[src/rtl/uart_rx_config_cmd.sv]
// uart_rx_config_cmd: UART receiver (8N1, or 8E1 when UART_RX_CMD_PARITY_EN is defined) and
// {0xA5, idx, val, chk} frame parser that writes one byte of the live motor config bus busNow.
module uart_rx_config_cmd #(
    parameter int CLKS_PER_BIT = 104,
    parameter int TIMEOUT_CLKS = 50000,
    parameter int BUS_W        = 32
) (
    input  logic             clk,
    input  logic             nRst,
    input  logic             uRx,
    input  logic [BUS_W-1:0] busDefault,
    output logic [BUS_W-1:0] busNow,
    output logic             cmdOk,
    output logic             frameErr,
    output logic             chkErr
);
    localparam int CW = $clog2(CLKS_PER_BIT);
    localparam int TW = $clog2(TIMEOUT_CLKS + 1);
    localparam logic [CW-1:0] BIT_END  = CW'(CLKS_PER_BIT - 1);
    localparam logic [CW-1:0] HALF_END = CW'(CLKS_PER_BIT / 2 - 1);
    localparam logic [TW-1:0] TMO_END  = TW'(TIMEOUT_CLKS);
    typedef enum logic [2:0] {IDLE, START, DATA, PARITY, STOP} rxState_t;
    typedef enum logic [1:0] {P_SYNC, P_IDX, P_VAL, P_CHK} pState_t;
    rxState_t rxState, rxNext;
    pState_t pState, pNext;
    logic rxMeta, rxSync, rxPrev;
    logic [CW-1:0] cnt, cntNext;
    logic [2:0] bitCnt, bitNext;
    logic [7:0] shReg, shNext, idx, idxNext, val, valNext;
    logic byteVld, badFrame, ldDef, okNext, chkNext;
    logic [TW-1:0] tCnt;
    logic [BUS_W-1:0] busNext;
`ifdef UART_RX_CMD_PARITY_EN
    logic parErr, parErrNext;
`endif
    // receiver state register, input synchroniser and frame error pulse
    always_ff @(posedge clk or negedge nRst) begin
        if (!nRst) begin
            rxMeta   <= 1'b1;
            rxSync   <= 1'b1;
            rxPrev   <= 1'b1;
            rxState  <= IDLE;
            cnt      <= '0;
            bitCnt   <= '0;
            shReg    <= '0;
            frameErr <= 1'b0;
`ifdef UART_RX_CMD_PARITY_EN
            parErr   <= 1'b0;
`endif
        end else begin
            rxMeta   <= uRx;
            rxSync   <= rxMeta;
            rxPrev   <= rxSync;
            rxState  <= rxNext;
            cnt      <= cntNext;
            bitCnt   <= bitNext;
            shReg    <= shNext;
            frameErr <= badFrame;
`ifdef UART_RX_CMD_PARITY_EN
            parErr   <= parErrNext;
`endif
        end
    end
    // receiver next state: mid-bit sampling, byteVld on good stop, badFrame otherwise
    always_comb begin
        rxNext   = rxState;
        cntNext  = cnt + 1'b1;
        bitNext  = bitCnt;
        shNext   = shReg;
        byteVld  = 1'b0;
        badFrame = 1'b0;
`ifdef UART_RX_CMD_PARITY_EN
        parErrNext = parErr;
`endif
        case (rxState)
            IDLE: begin
                cntNext = '0;
                if (rxPrev && !rxSync) rxNext = START;
            end
            START: if (cnt == HALF_END) begin
                cntNext = '0;
                bitNext = '0;
                rxNext  = rxSync ? IDLE : DATA;
            end
            DATA: if (cnt == BIT_END) begin
                cntNext = '0;
                shNext  = {rxSync, shReg[7:1]};
                bitNext = bitCnt + 1'b1;
                if (bitCnt == 3'd7) begin
`ifdef UART_RX_CMD_PARITY_EN
                    rxNext = PARITY;
`else
                    rxNext = STOP;
`endif
                end
            end
`ifdef UART_RX_CMD_PARITY_EN
            PARITY: if (cnt == BIT_END) begin
                cntNext    = '0;
                parErrNext = rxSync != ^shReg;
                rxNext     = STOP;
            end
`endif
            STOP: if (cnt == BIT_END) begin
                rxNext = IDLE;
`ifdef UART_RX_CMD_PARITY_EN
                byteVld = rxSync && !parErr;
`else
                byteVld = rxSync;
`endif
                badFrame = !byteVld;
            end
            default: rxNext = IDLE;
        endcase
    end
    // parser state, config register, result pulses and inter-byte timeout counter
    always_ff @(posedge clk or negedge nRst) begin
        if (!nRst) begin
            pState <= P_SYNC;
            idx    <= '0;
            val    <= '0;
            busNow <= '0;
            cmdOk  <= 1'b0;
            chkErr <= 1'b0;
            ldDef  <= 1'b1;
            tCnt   <= '0;
        end else begin
            pState <= pNext;
            idx    <= idxNext;
            val    <= valNext;
            busNow <= busNext;
            cmdOk  <= okNext;
            chkErr <= chkNext;
            ldDef  <= 1'b0;
            tCnt   <= byteVld ? '0 : (tCnt == TMO_END ? tCnt : tCnt + 1'b1);
        end
    end
    // parser next state: a bad frame always resyncs; 0xA5 is only a header in P_SYNC
    always_comb begin
        pNext   = pState;
        idxNext = idx;
        valNext = val;
        busNext = busNow;
        okNext  = 1'b0;
        chkNext = 1'b0;
        if (ldDef) begin
            busNext = busDefault;
        end else if (badFrame) begin
            pNext = P_SYNC;
        end else if (byteVld) begin
            case (pState)
                P_SYNC: if (shReg == 8'hA5) pNext = P_IDX;
                P_IDX: begin
                    idxNext = shReg;
                    pNext   = P_VAL;
                end
                P_VAL: begin
                    valNext = shReg;
                    pNext   = P_CHK;
                end
                default: begin
                    pNext = P_SYNC;
                    if (shReg == (idx ^ val) && idx <= 8'd3) begin
                        busNext[{idx[1:0], 3'b000} +: 8] = val;
                        okNext = 1'b1;
                    end else if (shReg == (idx ^ val) && idx == 8'hFF) begin
                        busNext = busDefault;
                        okNext  = 1'b1;
                    end else begin
                        chkNext = 1'b1;
                    end
                end
            endcase
        end else if (pState != P_SYNC && tCnt == TMO_END) begin
            pNext = P_SYNC;
        end
    end
endmodule
[config.mk]
export PLATFORM = asap7
export DESIGN_NAME = uart_rx_config_cmd
export DESIGN_NICKNAME = d
export VERILOG_FILES = /design/src/rtl/uart_rx_config_cmd.sv
export SDC_FILE = /design/constraint.sdc
export NUM_CORES = 1
export LEC_CHECK = 0
export BUFFER_PORTS_ARGS = -buffer_cell BUFx2_ASAP7_75t_R
export CAP_MARGIN = 20
export CORE_AREA = 1 1 17.2 12.6
export CORNER = TC
export DETAILED_ROUTE_END_ITERATION = 10
export DIE_AREA = 0 0 18.2 13.6
export PLACE_DENSITY = 0.65
export SYNTH_ARGS = -nofsm -noshare
export SYNTH_HDL_FRONTEND = slang
export SYNTH_SLANG_ARGS = --single-unit
[constraint.sdc]
# times in ps, capacitances in fF
create_clock -name clk -period 595 [get_ports clk]
set_input_delay 29.75 -clock clk [delete_from_list [all_inputs] [get_ports clk]]
set_output_delay 29.75 -clock clk [all_outputs]
set_load 1 [all_outputs]
* Word-level counts from Yosys, hierarchy flattened
Cells that the tools add are included.
** Word-level totals
- Flip-flop bits (word level) :: 94
- Bits of input ports :: 35
** Operators by class
- Bitwise operators :: 3
- Mux-type cells :: 43
- $lt $le $gt $ge :: 1
- Equal/unequal tests :: 21
- Shift-type cells :: 2
- Reduce and logical (&&, ||, !) cells :: 20
- Add/sub/neg operators :: 4
** Operator list (number)
- $mux 32 :: 6
- $bwmux 32 :: 1
- $mux 16 :: 2
- $shift 8x7->32 const A :: 1
- $shiftx 8x7->32 :: 1
- $mux 3 :: 7
- $pmux 7 s3 :: 1
- $add 16x1->16 const B :: 1
- $eq 16x16->1 const B :: 1
- $eq 8x8->1 const B :: 2
- $mux 1 :: 16
- $mux 7 :: 2
- $ne 2x2->1 const B :: 6
- $pmux 3 s4 :: 1
- $reduce_and 4->1 :: 3
- $mux 2 :: 5
- $eq 8x8->1 :: 1
- $le 8x2->1 const B :: 1
- $xor 8x8->8 :: 1
- $add 7x1->7 const B :: 1
- $eq 7x6->1 const B :: 1
- $eq 7x7->1 const B :: 1
- $neg 5->7 :: 1
- $eq 3x3->1 const B :: 2
- 20 further kinds :: 29

* Longest topological paths before layout
Gate-level depths: netlist (run 1).
- Word-level depth :: 9
- Mapped depth :: 10

* Least setup slack after synthesis (run 1)
Ideal clock, no wire load.
- Kind :: reg2reg
- Start point :: reg cnt[2]
- End point :: reg idx[4]
- Data required time :: 569.1 ps
- Arrival time :: 365.0 ps
- Stages on the path, launching flop included :: 10
- Slack :: 204.2 ps
- Cells stage by stage :: DFFASRHQNx1 OR3x1 OR5x1 BUFx3 OR5x1 BUFx3 OR4x1 BUFx6f AND2x4 AOI21x1
** Between the ends
- Longest elaborated chain between the ends :: 5
** Ends and longest elaborated chain
- from (decl) :: RTL line 27 : logic [CW-1:0] cnt, cntNext;
- from (signal assigned) :: RTL line 55 : cnt <= cntNext;
- $eq 7x7->1 * :: RTL line 104 : STOP: if (cnt == BIT_END) begin
- $mux 1 :: RTL line 104
- $mux 1 :: RTL line 75 : case (rxState)
- $not 1->1 (no source line)
- $reduce_and 4->1 (no source line) *
- to (signal assigned) :: RTL line 129 : idx <= idxNext;
- to (decl) :: RTL line 29 : logic [7:0] shReg, shNext, idx, idxNext, val, valNext;
Every way passes the cells marked *; elsewhere a longest branch is shown, timed or not.
A chain may end at the register's enable or synchronous reset.

* Worst setup path in the final report (run 1)
- Start point :: reg cnt[0]
- End point :: reg idx[3]
The elaborated chain is that of the path after synthesis.

==> reports/results.txt, run 1 <==
Mapped Cells - 582
crit path kind - reg2reg
Slowest cell on crit path - DFFASRHQNx1
Top FF cell, synth - DFFASRHQNx1
Port Buffers - 69
RSZ-0062 raised after global routing - no
M4 GRT Util - 2.068%
DRC violations left - 0
Num CTS Buffers - 9
M3 GRT Util - 15.91%
total chip power - 0.3820 mW
Layout Cells excl Fill - 854
DIE WIDTH - 18.20 µm
Max FO, Critical Path - 11
synth top area cells - DFFASRHQNx1 (44%), OA21x2 (9.1%), AOI21x1 (6.3%), INVx1 (4.5%), XNOR2x2 (4.1%)
Finish-stage setup viols - 0
core area - 183.1 µm²
Pleak - 70.24 nW
Area growth syn-to-layout - 17.21%
total vias in the final route - 6039
reg-to-reg startpoint - cnt[0]$_DFF_PN0_
VDD IR-drop max - 0.001830 V
worst r2r path cells - 6
H-tree depth - 3
Post-CTS Resized - 0
layout cell share with drive strength beyond 1 - 35.58%
Avg Inst Size Synth - 0.1401 µm²
Peak Freq - 2243 MHz
gpl congestion - 0.5371
busiest layer in global routing - M2
HPWL Detailed - 1215 µm
worst hold slack - 7.586 ps
Layout Utilization - 52.21%
Ant. Diodes - 0
Boundary Pins - 70
CP peak stage delay - 86 ps
wire length on M4 - 164 µm
Post-Syn Area - 81.56 µm²
status - finished clean
Final WS setup - 149.1 ps
Root Buffer - BUFx4
crit-path cells - OR3x1, OR5x1, OR5x1, OR4x1, AND2x2, AOI21x1
placed cell count - 794
Yosys cell types - 31
# nets final - 800
Tcrit/Tclk final - 74.94%
Final Slew Violations - 0
sequential element share of the synthesized area - 43.69%
arrival time at the worst endpoint - 494 ps
post-route ant nets - 0
pre-CTS setup slack - 150.6 ps
grt M2 use - 21.59%
area share of the largest cell type after synthesis - 43.69%
Worst EP required - 643 ps
Final Instance Area - 95.60 µm²
max_cap viols - 0
fillers - 967
largest net degree at the start of global routing - 61
synthesized flop and latch total - 94
number of global-route vias before repair - 5459
CTS tree - done
post-synth top area cell - DFFASRHQNx1
pin slew with the least headroom to its limit - 194.0 ps
initial core utilization - 44.55%
GRT overflow - 0
Worst setup SP type - flop
drt first pass iters - 4
WL/cell - 1.985 µm
die height - 13.60 µm
Setup Skew - 4.956 ps
CP Capture Type - flop
Pwr per Cell Area - 3996 nW/µm²
row count - 42
Hold Fails Final Rpt - 0
synth warn - 1
Post-Route WL - 1695 µm
share of flip-flops with an asynchronous set or reset - 100.0%
M3 wire len - 794 µm
Area after DPL - 90.53 µm²
vias per inst - 7.071
clk slew on worst S/H paths - 27 ps
full die area - 247.5 µm²
setup_tns - 0 ps
Tot GR Track Use - 8.517%
Skew-Pair Late Insertion Delay - 67 ps
beginning of the critical path - cnt[0]$_DFF_PN0_
normalized max-slew margin - 39.39%
Num Clock Sinks - 94
DRT M2 WL - 690 µm
Critical Path Most Common Cell - OR5x1
Detailed Route Iter0 Violations - 160
first-pass GRT wire length - 2709 µm
Tmin final - 445.9 ps
Tightest Hold Check Type - in2async
maximum root-to-sink buffer count - 2
-- registers in the layout (all words and copies together) (netlist names), 2 cells and up --
name,cells
idx,8
cnt,7
busNow,32
pState,2
val,8
bitCnt,3
shReg,8
tCnt,16
rxState,3
-- final cells by class --
class | instances | area [µm²] | area share, %
multi-input cells | 364 | 39.22 | 41.02
tie cells | 95 | 4.155 | 4.346
well taps | 84 | 2.449 | 2.562
clock buffers | 13 | 1.575 | 1.647
repair buffers | 117 | 8.602 | 8.998
flip-flops and latches | 94 | 35.63 | 37.27
inverters | 84 | 3.674 | 3.843
clock inverters | 3 | 0.2916 | 0.3050
-- cell usage after synthesis (2+ instances only) --
cell type and count:
BUFx6f 2, OA211x2 4, OR4x1 21, INVx1 84, AOI21x1 44, AND2x4 2
AND3x1 24, BUFx2 34, XOR2x2 11, OR5x1 27, XNOR2x2 21, NOR2x1 20
NAND2x1 27, BUFx3 2, OAI21x1 18, AND4x1 16, AO21x1 11, DFFASRHQNx1 94
AND2x2 21, OR3x1 8, AND5x1 3, OA21x2 73, OR2x2 7
-- cell families (layout without fill, tap and decap cells) --
group	count (synthesis)	count (layout)	share of synthesized area [%]
xor gates and xnor gates	32	32	6.292
DFF	94	94	43.69
and+or+nand+nor	178	178	21.15
buffers and inverters	122	217	8.116
other	2	95	0.1073
AOI/OAI and AO/OA	154	154	20.65
-- cells in the final DEF (no fill, tap or decap), types with 2 or more instances in the layout --
master	n
OR5x1	27
XNOR2x2	21
OA21x2	73
AND5x1	3
AND3x1	24
BUFx4	9
INVx1	84
NAND2x1	27
DFFASRHQNx1	94
BUFx2	113
BUFx3	5
OA211x2	4
AND2x4	2
XOR2x2	11
AO21x1	11
AND4x1	16
AND2x2	21
OR2x2	7
AOI21x1	44
BUFx10	2
NOR2x1	20
OR4x1	21
OR3x1	8
TIEHIx1	94
OAI21x1	18
-- report_power, final --
group / switching, mW / total (mW) / internal (mW)
clock network: 0.0642 / 0.116 / 0.0515
registers: 0.0152 / 0.160 / 0.144
logic: 0.0558 / 0.107 / 0.0509
-- routing by layer --
metal	part of all wire [%]	vias to the layer above
M7	0	-
M6	0	0
M5	2.7	0
M4	9.7	50
M3	47	388
M2	41	3344
M1	-	2257
-- critical path: cells and delay by family, from the launching register on --
family	cells	cell delay, ps
simple gates	5	324
flops	1	86
compound gates	1	12
-- what timing repair did --
item | 4_1_cts | 5_1_grt
setup buffers | 0 | 0
hold buffers | 44 | 0
endpoints found under the hold margin | 88 | 0
-- final timing paths --
check / endpoint / slack [ps]
max in group asynchronous: busNow[27]$_DFFE_PN0P_ / 449
worst min register to register: rxSync$_DFF_PN1_ / 46
worst min-delay path: tCnt[14]$_DFFE_PN0P_ / 8
worst max-delay path: idx[3]$_DFFE_PN0P_ / 149
min in group clk: rxMeta$_DFF_PN1_ / 9
worst max register to register: idx[3]$_DFFE_PN0P_ / 149
Power figures use the tool's default switching activity.
==> run 2: changes to the inputs <==
==> config.mk (replaced) <==
export PLATFORM = asap7
export DESIGN_NAME = uart_rx_config_cmd
export DESIGN_NICKNAME = d
export VERILOG_FILES = /design/src/rtl/uart_rx_config_cmd.sv
export SDC_FILE = /design/constraint.sdc
export NUM_CORES = 1
export LEC_CHECK = 0
export ABC_AREA = 1
export BUFFER_PORTS_ARGS = -buffer_cell BUFx2_ASAP7_75t_R
export CAP_MARGIN = 20
export CORE_AREA = 1 1 17.7 12.9
export CORNER = TC
export DETAILED_ROUTE_END_ITERATION = 10
export DIE_AREA = 0 0 18.7 13.9
export SYNTH_ARGS = -nofsm -noshare
export SYNTH_HDL_FRONTEND = slang
export SYNTH_SLANG_ARGS = --single-unit
==> constraint.sdc (replaced) <==
# times in ps, capacitances in fF
create_clock -name clk -period 420 [get_ports clk]
set_input_delay 21 -clock clk [delete_from_list [all_inputs] [get_ports clk]]
set_output_delay 21 -clock clk [all_outputs]
set_load 1 [all_outputs]
==> run 2 against run 1 <==
  * The run now ends with hold timing unresolved
  * Sequential share of layout area down 2.8 points
  * Combinational power up 56%
  * Final area up 8.0%
  * Final cell count up 9.6%
  * Highest routed layer unchanged
  * Core utilization up 1.3 points
  * Critical path depth up 4
  * Register-to-register slack worse by 100 ps
  * Synthesized cell count up 6.5%
==> reports/results.txt, run 2 <==
status - complete, but fails checks
failing checks - hold timing
pin slew with the least headroom to its limit - 214.0 ps
max_cap viols - 0
Biggest register - busNow
area share of the largest cell type after synthesis - 41.49%
Ant. Diodes - 0
GRT overflow - 0
Final Instance Area - 103.3 µm²
Worst setup SP type - flop
RSZ-0062 raised after global routing - no
post-route ant nets - 0
Max FO, Critical Path - 35
total vias in the final route - 6218
Boundary Pins - 70
normalized max-slew margin - 33.11%
HPWL Detailed - 1287 µm
synthesized flop and latch total - 94
M3 GRT Util - 14.97%
Port Buffers - 69
busiest layer in global routing - M2
Mapped Cells - 620
fillers - 1029
reg-to-reg startpoint - val[4]$_DFFE_PN0P_
M4 GRT Util - 2.158%
largest net degree at the start of global routing - 66
worst reg-to-reg setup slack - 45 ps
Post-Syn Area - 85.89 µm²
CP Capture Type - flop
CTS tree - done
drt first pass iters - 4
maximum root-to-sink buffer count - 2
Skew-Pair Late Insertion Delay - 68 ps
full die area - 259.9 µm²
Hold Fails Final Rpt - 1
Num CTS Buffers - 9
Avg Inst Size Synth - 0.1385 µm²
post-synth top area cell - DFFASRHQNx1
CP bufs+invs - 2
Root Buffer - BUFx4
Tot GR Track Use - 8.319%
Yosys cell types - 29
row count - 43
Layout Utilization - 53.48%
Post-Route WL - 1748 µm
share of flip-flops with an asynchronous set or reset - 100.0%
Register Area - 35.63 µm²
Area after DPL - 96.72 µm²
commonest cells after routing, fill and taps aside - BUFx2 (135), DFFASRHQNx1 (94), TIEHIx1 (94)
count leader, synth - DFFASRHQNx1
Layout Cells excl Fill - 936
Pwr per Cell Area - 5062 nW/µm²
Area growth syn-to-layout - 20.23%
Post-synth top cells - DFFASRHQNx1 (94), INVx1 (89), OAI21x1 (84)
Crit path max-delay family - flip-flops
commonest non-fill, non-tap cell in the layout - BUFx2
first-pass GRT wire length - 2791 µm
synth top area cells - DFFASRHQNx1 (41%), OAI21x1 (11%), OA21x2 (5.9%), AOI21x1 (5.4%), INVx1 (4.5%)
Final Slew Violations - 0
worst r2r path cells - 10
reg2reg end - busNow[14]$_DFFE_PN0P_
die height - 13.90 µm
grt M2 use - 21.90%
vias per inst - 6.643
WL/cell - 1.868 µm
DRC violations left - 0
worst hold slack - -0.2617 ps
setup_tns - 0 ps
placed cell count - 853
clk slew on worst S/H paths - 30 ps
number of global-route vias before repair - 5700
Tcrit/Tclk final - 89.36%
synth warn - 1
Tightest Hold Check Type - in2async
sequential element share of the synthesized area - 41.49%
VDD IR-drop max - 0.002865 V
setup bufs post-CTS - 0
Num Clock Sinks - 94
Multi-input gate area - 43.80 µm²
CP peak stage delay - 84 ps
initial core utilization - 44.48%
DIE WIDTH - 18.70 µm
gpl congestion - 0.5442
H-tree depth - 3
Worst EP required - 483 ps
total chip power - 0.5228 mW
pre-CTS setup slack - 49.10 ps
core area - 193.1 µm²
crit-path cells - XOR2x2, XOR2x1, NAND2x2, NOR2x2, NAND2x2, BUFx3, AOI211x1, BUFx3, OAI21x1, OAI21x1
Largest register FFs - 32
arrival time at the worst endpoint - 438 ps
largest registers - busNow x32, tCnt x16
Slowest cell on crit path - DFFASRHQNx1
Tmin final - 375.3 ps
crit path kind - reg2reg
Detailed Route Iter0 Violations - 176
Final WS setup - 44.68 ps
layout cell share with drive strength beyond 1 - 32.35%
Finish-stage setup viols - 0
Top FF cell, synth - DFFASRHQNx1
# nets final - 880
Pleak - 77.28 nW
Peak Freq - 2664 MHz
Setup Skew - 5.929 ps
[run 2: cell types whose count changed after synthesis, sizes merged, moves of 16 or more]
| cell | previous run | this run |
|---|---|---|
| NAND2 | 27 | 49 |
| OR5 | 27 | 0 |
| OR4 | 21 | 5 |
| AND3 | 24 | 42 |
| OA21 | 73 | 50 |
| XNOR2 | 21 | 1 |
| NOR2 | 20 | 51 |
| OAI21 | 18 | 84 |
[run 2: area by class of cell]
class / instances / share of cell area [%]
clock buffers: 10 / 1.087
clock inverters: 6 / 0.5224
well taps: 86 / 2.428
repair buffers: 152 / 11.14
inverters: 91 / 3.883
flip-flops and latches: 94 / 34.51
multi-input cells: 402 / 42.41
tie cells: 95 / 4.024
[run 2: how the worst max path moves through the flow]
stage | from | end | slack (ps) | cells after the start
6_report | val[4]$_DFFE_PN0P_ | busNow[14]$_DFFE_PN0P_ | 45 | 10
5_1_grt | idx[1]$_DFFE_PN0P_ | busNow[16]$_DFFE_PN0P_ | 31 | 11
4_1_cts | idx[1]$_DFFE_PN0P_ | busNow[20]$_DFFE_PN0P_ | 48 | 11
3_5_place_dp | idx[1]$_DFFE_PN0P_ | busNow[20]$_DFFE_PN0P_ | 49 | 11
3_3_place_gp | idx[1]$_DFFE_PN0P_ | busNow[20]$_DFFE_PN0P_ | 54 | 11
2_1_floorplan | val[6]$_DFFE_PN0P_ | busNow[10]$_DFFE_PN0P_ | 97 | 9
[run 2: logic make-up (layout without fill, tap and decap cells)]
| family | after synthesis | after routing | share of synthesized area [%] |
|---|---|---|---|
| AO/OA/AOI/OAI | 193 | 193 | 25.19 |
| AND/OR/NAND/NOR | 182 | 182 | 20.61 |
| flip-flops | 94 | 94 | 41.49 |
| XOR/XNOR | 27 | 27 | 5.194 |
| other | 2 | 95 | 0.1019 |
| buffers and inverters | 122 | 259 | 7.418 |
[run 2: where the power goes]
part           total (mW)  switching (mW)  internal, mW
Clock               0.154          0.0975        0.0563
Sequential          0.202          0.0122         0.190
Combinational       0.167          0.0964        0.0701
[run 2: worst register-to-register path: stages (launching register included)]
cell,delay (ps)
DFFASRHQNx1,84
XOR2x2,45
XOR2x1,30
NAND2x2,17
NOR2x2,14
NAND2x2,17
BUFx3,48
AOI211x1,42
BUFx3,35
OAI21x1,24
OAI21x1,14
[run 2: layer usage]
| layer | wire length [µm] | vias to the layer above |
|---|---|---|
| M1 | - | 2357 |
| M2 | 749 | 3468 |
| M3 | 787 | 337 |
| M4 | 162 | 56 |
| M5 | 48 | 0 |
| M6 | 0 | 0 |
| M7 | 0 | - |
[run 2: what timing repair did]
action,4_1_cts,5_1_grt
endpoints found under the setup margin,0,0
hold endpoints to repair,93,1
gates resized for setup,0,0
hold buffers,66,1
==> run 3: changes to the inputs <==
--- a/config.mk
+++ b/config.mk
@@ -8,10 +8,11 @@
 export ABC_AREA = 1
 export BUFFER_PORTS_ARGS = -buffer_cell BUFx2_ASAP7_75t_R
 export CAP_MARGIN = 20
-export CORE_AREA = 1 1 17.7 12.9
+export CORE_AREA = 1.2 1.2 17.9 13.1
 export CORNER = TC
 export DETAILED_ROUTE_END_ITERATION = 10
-export DIE_AREA = 0 0 18.7 13.9
+export DIE_AREA = 0 0 19.1 14.3
+export SETUP_SLACK_MARGIN = 10.0
 export SYNTH_ARGS = -nofsm -noshare
 export SYNTH_HDL_FRONTEND = slang
 export SYNTH_SLANG_ARGS = --single-unit
==> constraint.sdc (replaced) <==
# times in ps, capacitances in fF
create_clock -name clk -period 420 [get_ports clk]
set_input_delay 42 -clock clk [delete_from_list [all_inputs] [get_ports clk]]
set_output_delay 42 -clock clk [all_outputs]
set_load 1 [all_outputs]
==> run 3 against run 2 <==
  * Via count fell by 4.4%
  * Critical endpoint is now busNow[13]$_DFFE_PN0P_
  * Global-route usage fell by 0.46 points
  * Worst hold slack improved by 3.4 ps
  * Sequential cell count did not move
  * Core utilization fell by 2.0 points
  * Register-to-register slack improved by 10 ps
  * Setup slack improved by 10 ps
  * Clock power barely moved
  * Critical path depth did not move
  * Sequential share of layout area rose by 1.3 points
  * Largest cell class unchanged
  * The run now ends clean
  * Die area rose by 5.1%
  * Routed wire length fell by 1.4%
==> reports/results.txt, run 3 (synthesis gave the netlist of run 2 again) <==
status - finished clean
Tmin final - 365.1 ps
Worst setup SP type - flop
DRC violations left - 0
Setup Skew - 5.320 ps
Detailed Route Iter0 Violations - 127
Final Slew Violations - 0
largest net degree at the start of global routing - 55
post-route ant nets - 0
Register Area - 35.63 µm²
pin slew with the least headroom to its limit - 199.4 ps
first-pass GRT wire length - 2786 µm
initial core utilization - 44.48%
internal power - 0.3084 mW
drt first pass iters - 2
# nets final - 827
crit-path cells - NOR2x2, NAND2x2, NOR2x2, AND3x4, NAND2x2, NOR2x2, INVx2, OAI21x1, NAND2x2, OAI21x1
layout cell share with drive strength beyond 1 - 27.85%
Pwr per Cell Area - 5162 nW/µm²
crit path kind - reg2reg
M3 wire len - 756 µm
Worst EP required - 469 ps
Comb pwr share - 30.9%
fillers - 1059
switching power total - 0.2048 mW
Multi-input gate area - 43.80 µm²
wire length on M4 - 134 µm
Hold Fails Final Rpt - 0
GRT overflow - 0
HPWL Detailed - 1294 µm
Port Buffers - 69
RSZ-0062 raised after global routing - no
commonest cells after routing, fill and taps aside - DFFASRHQNx1 (94), TIEHIx1 (94), INVx1 (89)
H-tree depth - 3
Tot GR Track Use - 7.862%
arrival time at the worst endpoint - 414 ps
max_cap viols - 0
Post-CTS Resized - 0
WL/cell - 1.951 µm
die height - 14.30 µm
CP Capture Type - flop
CTS tree - done
Boundary Pins - 70
setup bufs post-CTS - 0
Skew-Pair Late Insertion Delay - 68 ps
total vias in the final route - 5945
row count - 43
DRT M2 WL - 781 µm
Biggest register - busNow
CTS Hold Bufs - 3
Largest register FFs - 32
Num Clock Sinks - 94
Ant. Diodes - 0
Pleak - 73.78 nW
Root Buffer - BUFx4
maximum root-to-sink buffer count - 2
core area - 193.1 µm²
switching part of the total power - 39.90%
Slowest cell on crit path - DFFASRHQNx1
Num CTS Buffers - 9
worst hold slack - 3.107 ps
Post-Route WL - 1723 µm
setup_tns - 0 ps
Finish-stage setup viols - 0
Tightest Hold Check Type - in2reg
Max FO, Critical Path - 16
gpl congestion - 0.5402
DIE WIDTH - 19.10 µm
Sequential Power Share - 39.4%
full die area - 273.1 µm²
largest registers - busNow x32, tCnt x16
CP peak stage delay - 79 ps
VDD IR-drop max - 0.003211 V
vias per inst - 6.733
clock share of power - 29.7%
normalized max-slew margin - 37.70%
clk slew on worst S/H paths - 30 ps
Tcrit/Tclk final - 86.93%
number of global-route vias before repair - 5393
Peak Freq - 2739 MHz
Area growth syn-to-layout - 15.77%
## run 3: stage by stage
stage	worst slack, ps	std cells	cell area (µm²)	util, %	power (mW)
finish	54.88	883	99.44	51.50	0.5133
global route	37.78	883	99.44	51.50	0.5357
CTS	52.76	871	98.56	51.04	0.5163
detailed placement	56.00	852	96.69	50.08	0.3649
global placement	60.57	852	96.69	50.08	0.3634
floorplan	96.62	713	89.96	-	0.3311
## run 3: worst max-delay path: cells and delay by family (launching register included)
| kind | cells | cell delay [ps] |
|---|---|---|
| buffers and inverters | 1 | 10 |
| AND/OR/NAND/NOR | 7 | 179 |
| flip-flops | 1 | 79 |
| AO/OA/AOI/OAI | 2 | 68 |
## run 3: per-layer routing
metal	share of wire, %	up-vias	GRT usage [%]
M3	44	280	13.58
M7	0	-	0
M2	45	3363	21.34
M1	-	2253	-
M4	7.8	49	1.998
M5	2.9	0	1.817
M6	0	0	0
## run 3: cell type report
type | count | area share [%]
sequential | 94 | 35.84
clock buffer | 10 | 1.100
tap | 86 | 2.522
tie | 95 | 4.179
timing repair buffer | 99 | 7.727
clock inverter | 6 | 0.5572
inverter | 91 | 4.032
multi-input combinational | 402 | 44.05
## run 3: path summary, 6_finish.rpt
check                           slack (ps)  cells after the start                endpoint             start
worst max-delay path                    55                     10  busNow[13]$_DFFE_PN0P_  cnt[0]$_DFF_PN0_
worst min-delay path                     3                      4  busNow[22]$_DFFE_PN0P_    busDefault[22]
worst max register to register          55                     10  busNow[13]$_DFFE_PN0P_  cnt[0]$_DFF_PN0_
worst min register to register          46                      1        rxSync$_DFF_PN1_  rxMeta$_DFF_PN1_
max in group asynchronous              295                      3     tCnt[9]$_DFFE_PN0P_              nRst
min in group asynchronous                9                      2  busNow[16]$_DFFE_PN0P_              nRst
## run 3: power by group through the flow
stage	registers [mW]	logic [mW]	clock network [mW]
finish	0.202	0.159	0.153
global route	0.203	0.168	0.164
CTS	0.202	0.158	0.156
detailed placement	0.208	0.157	0
global placement	0.208	0.155	0
floorplan	0.207	0.124	0
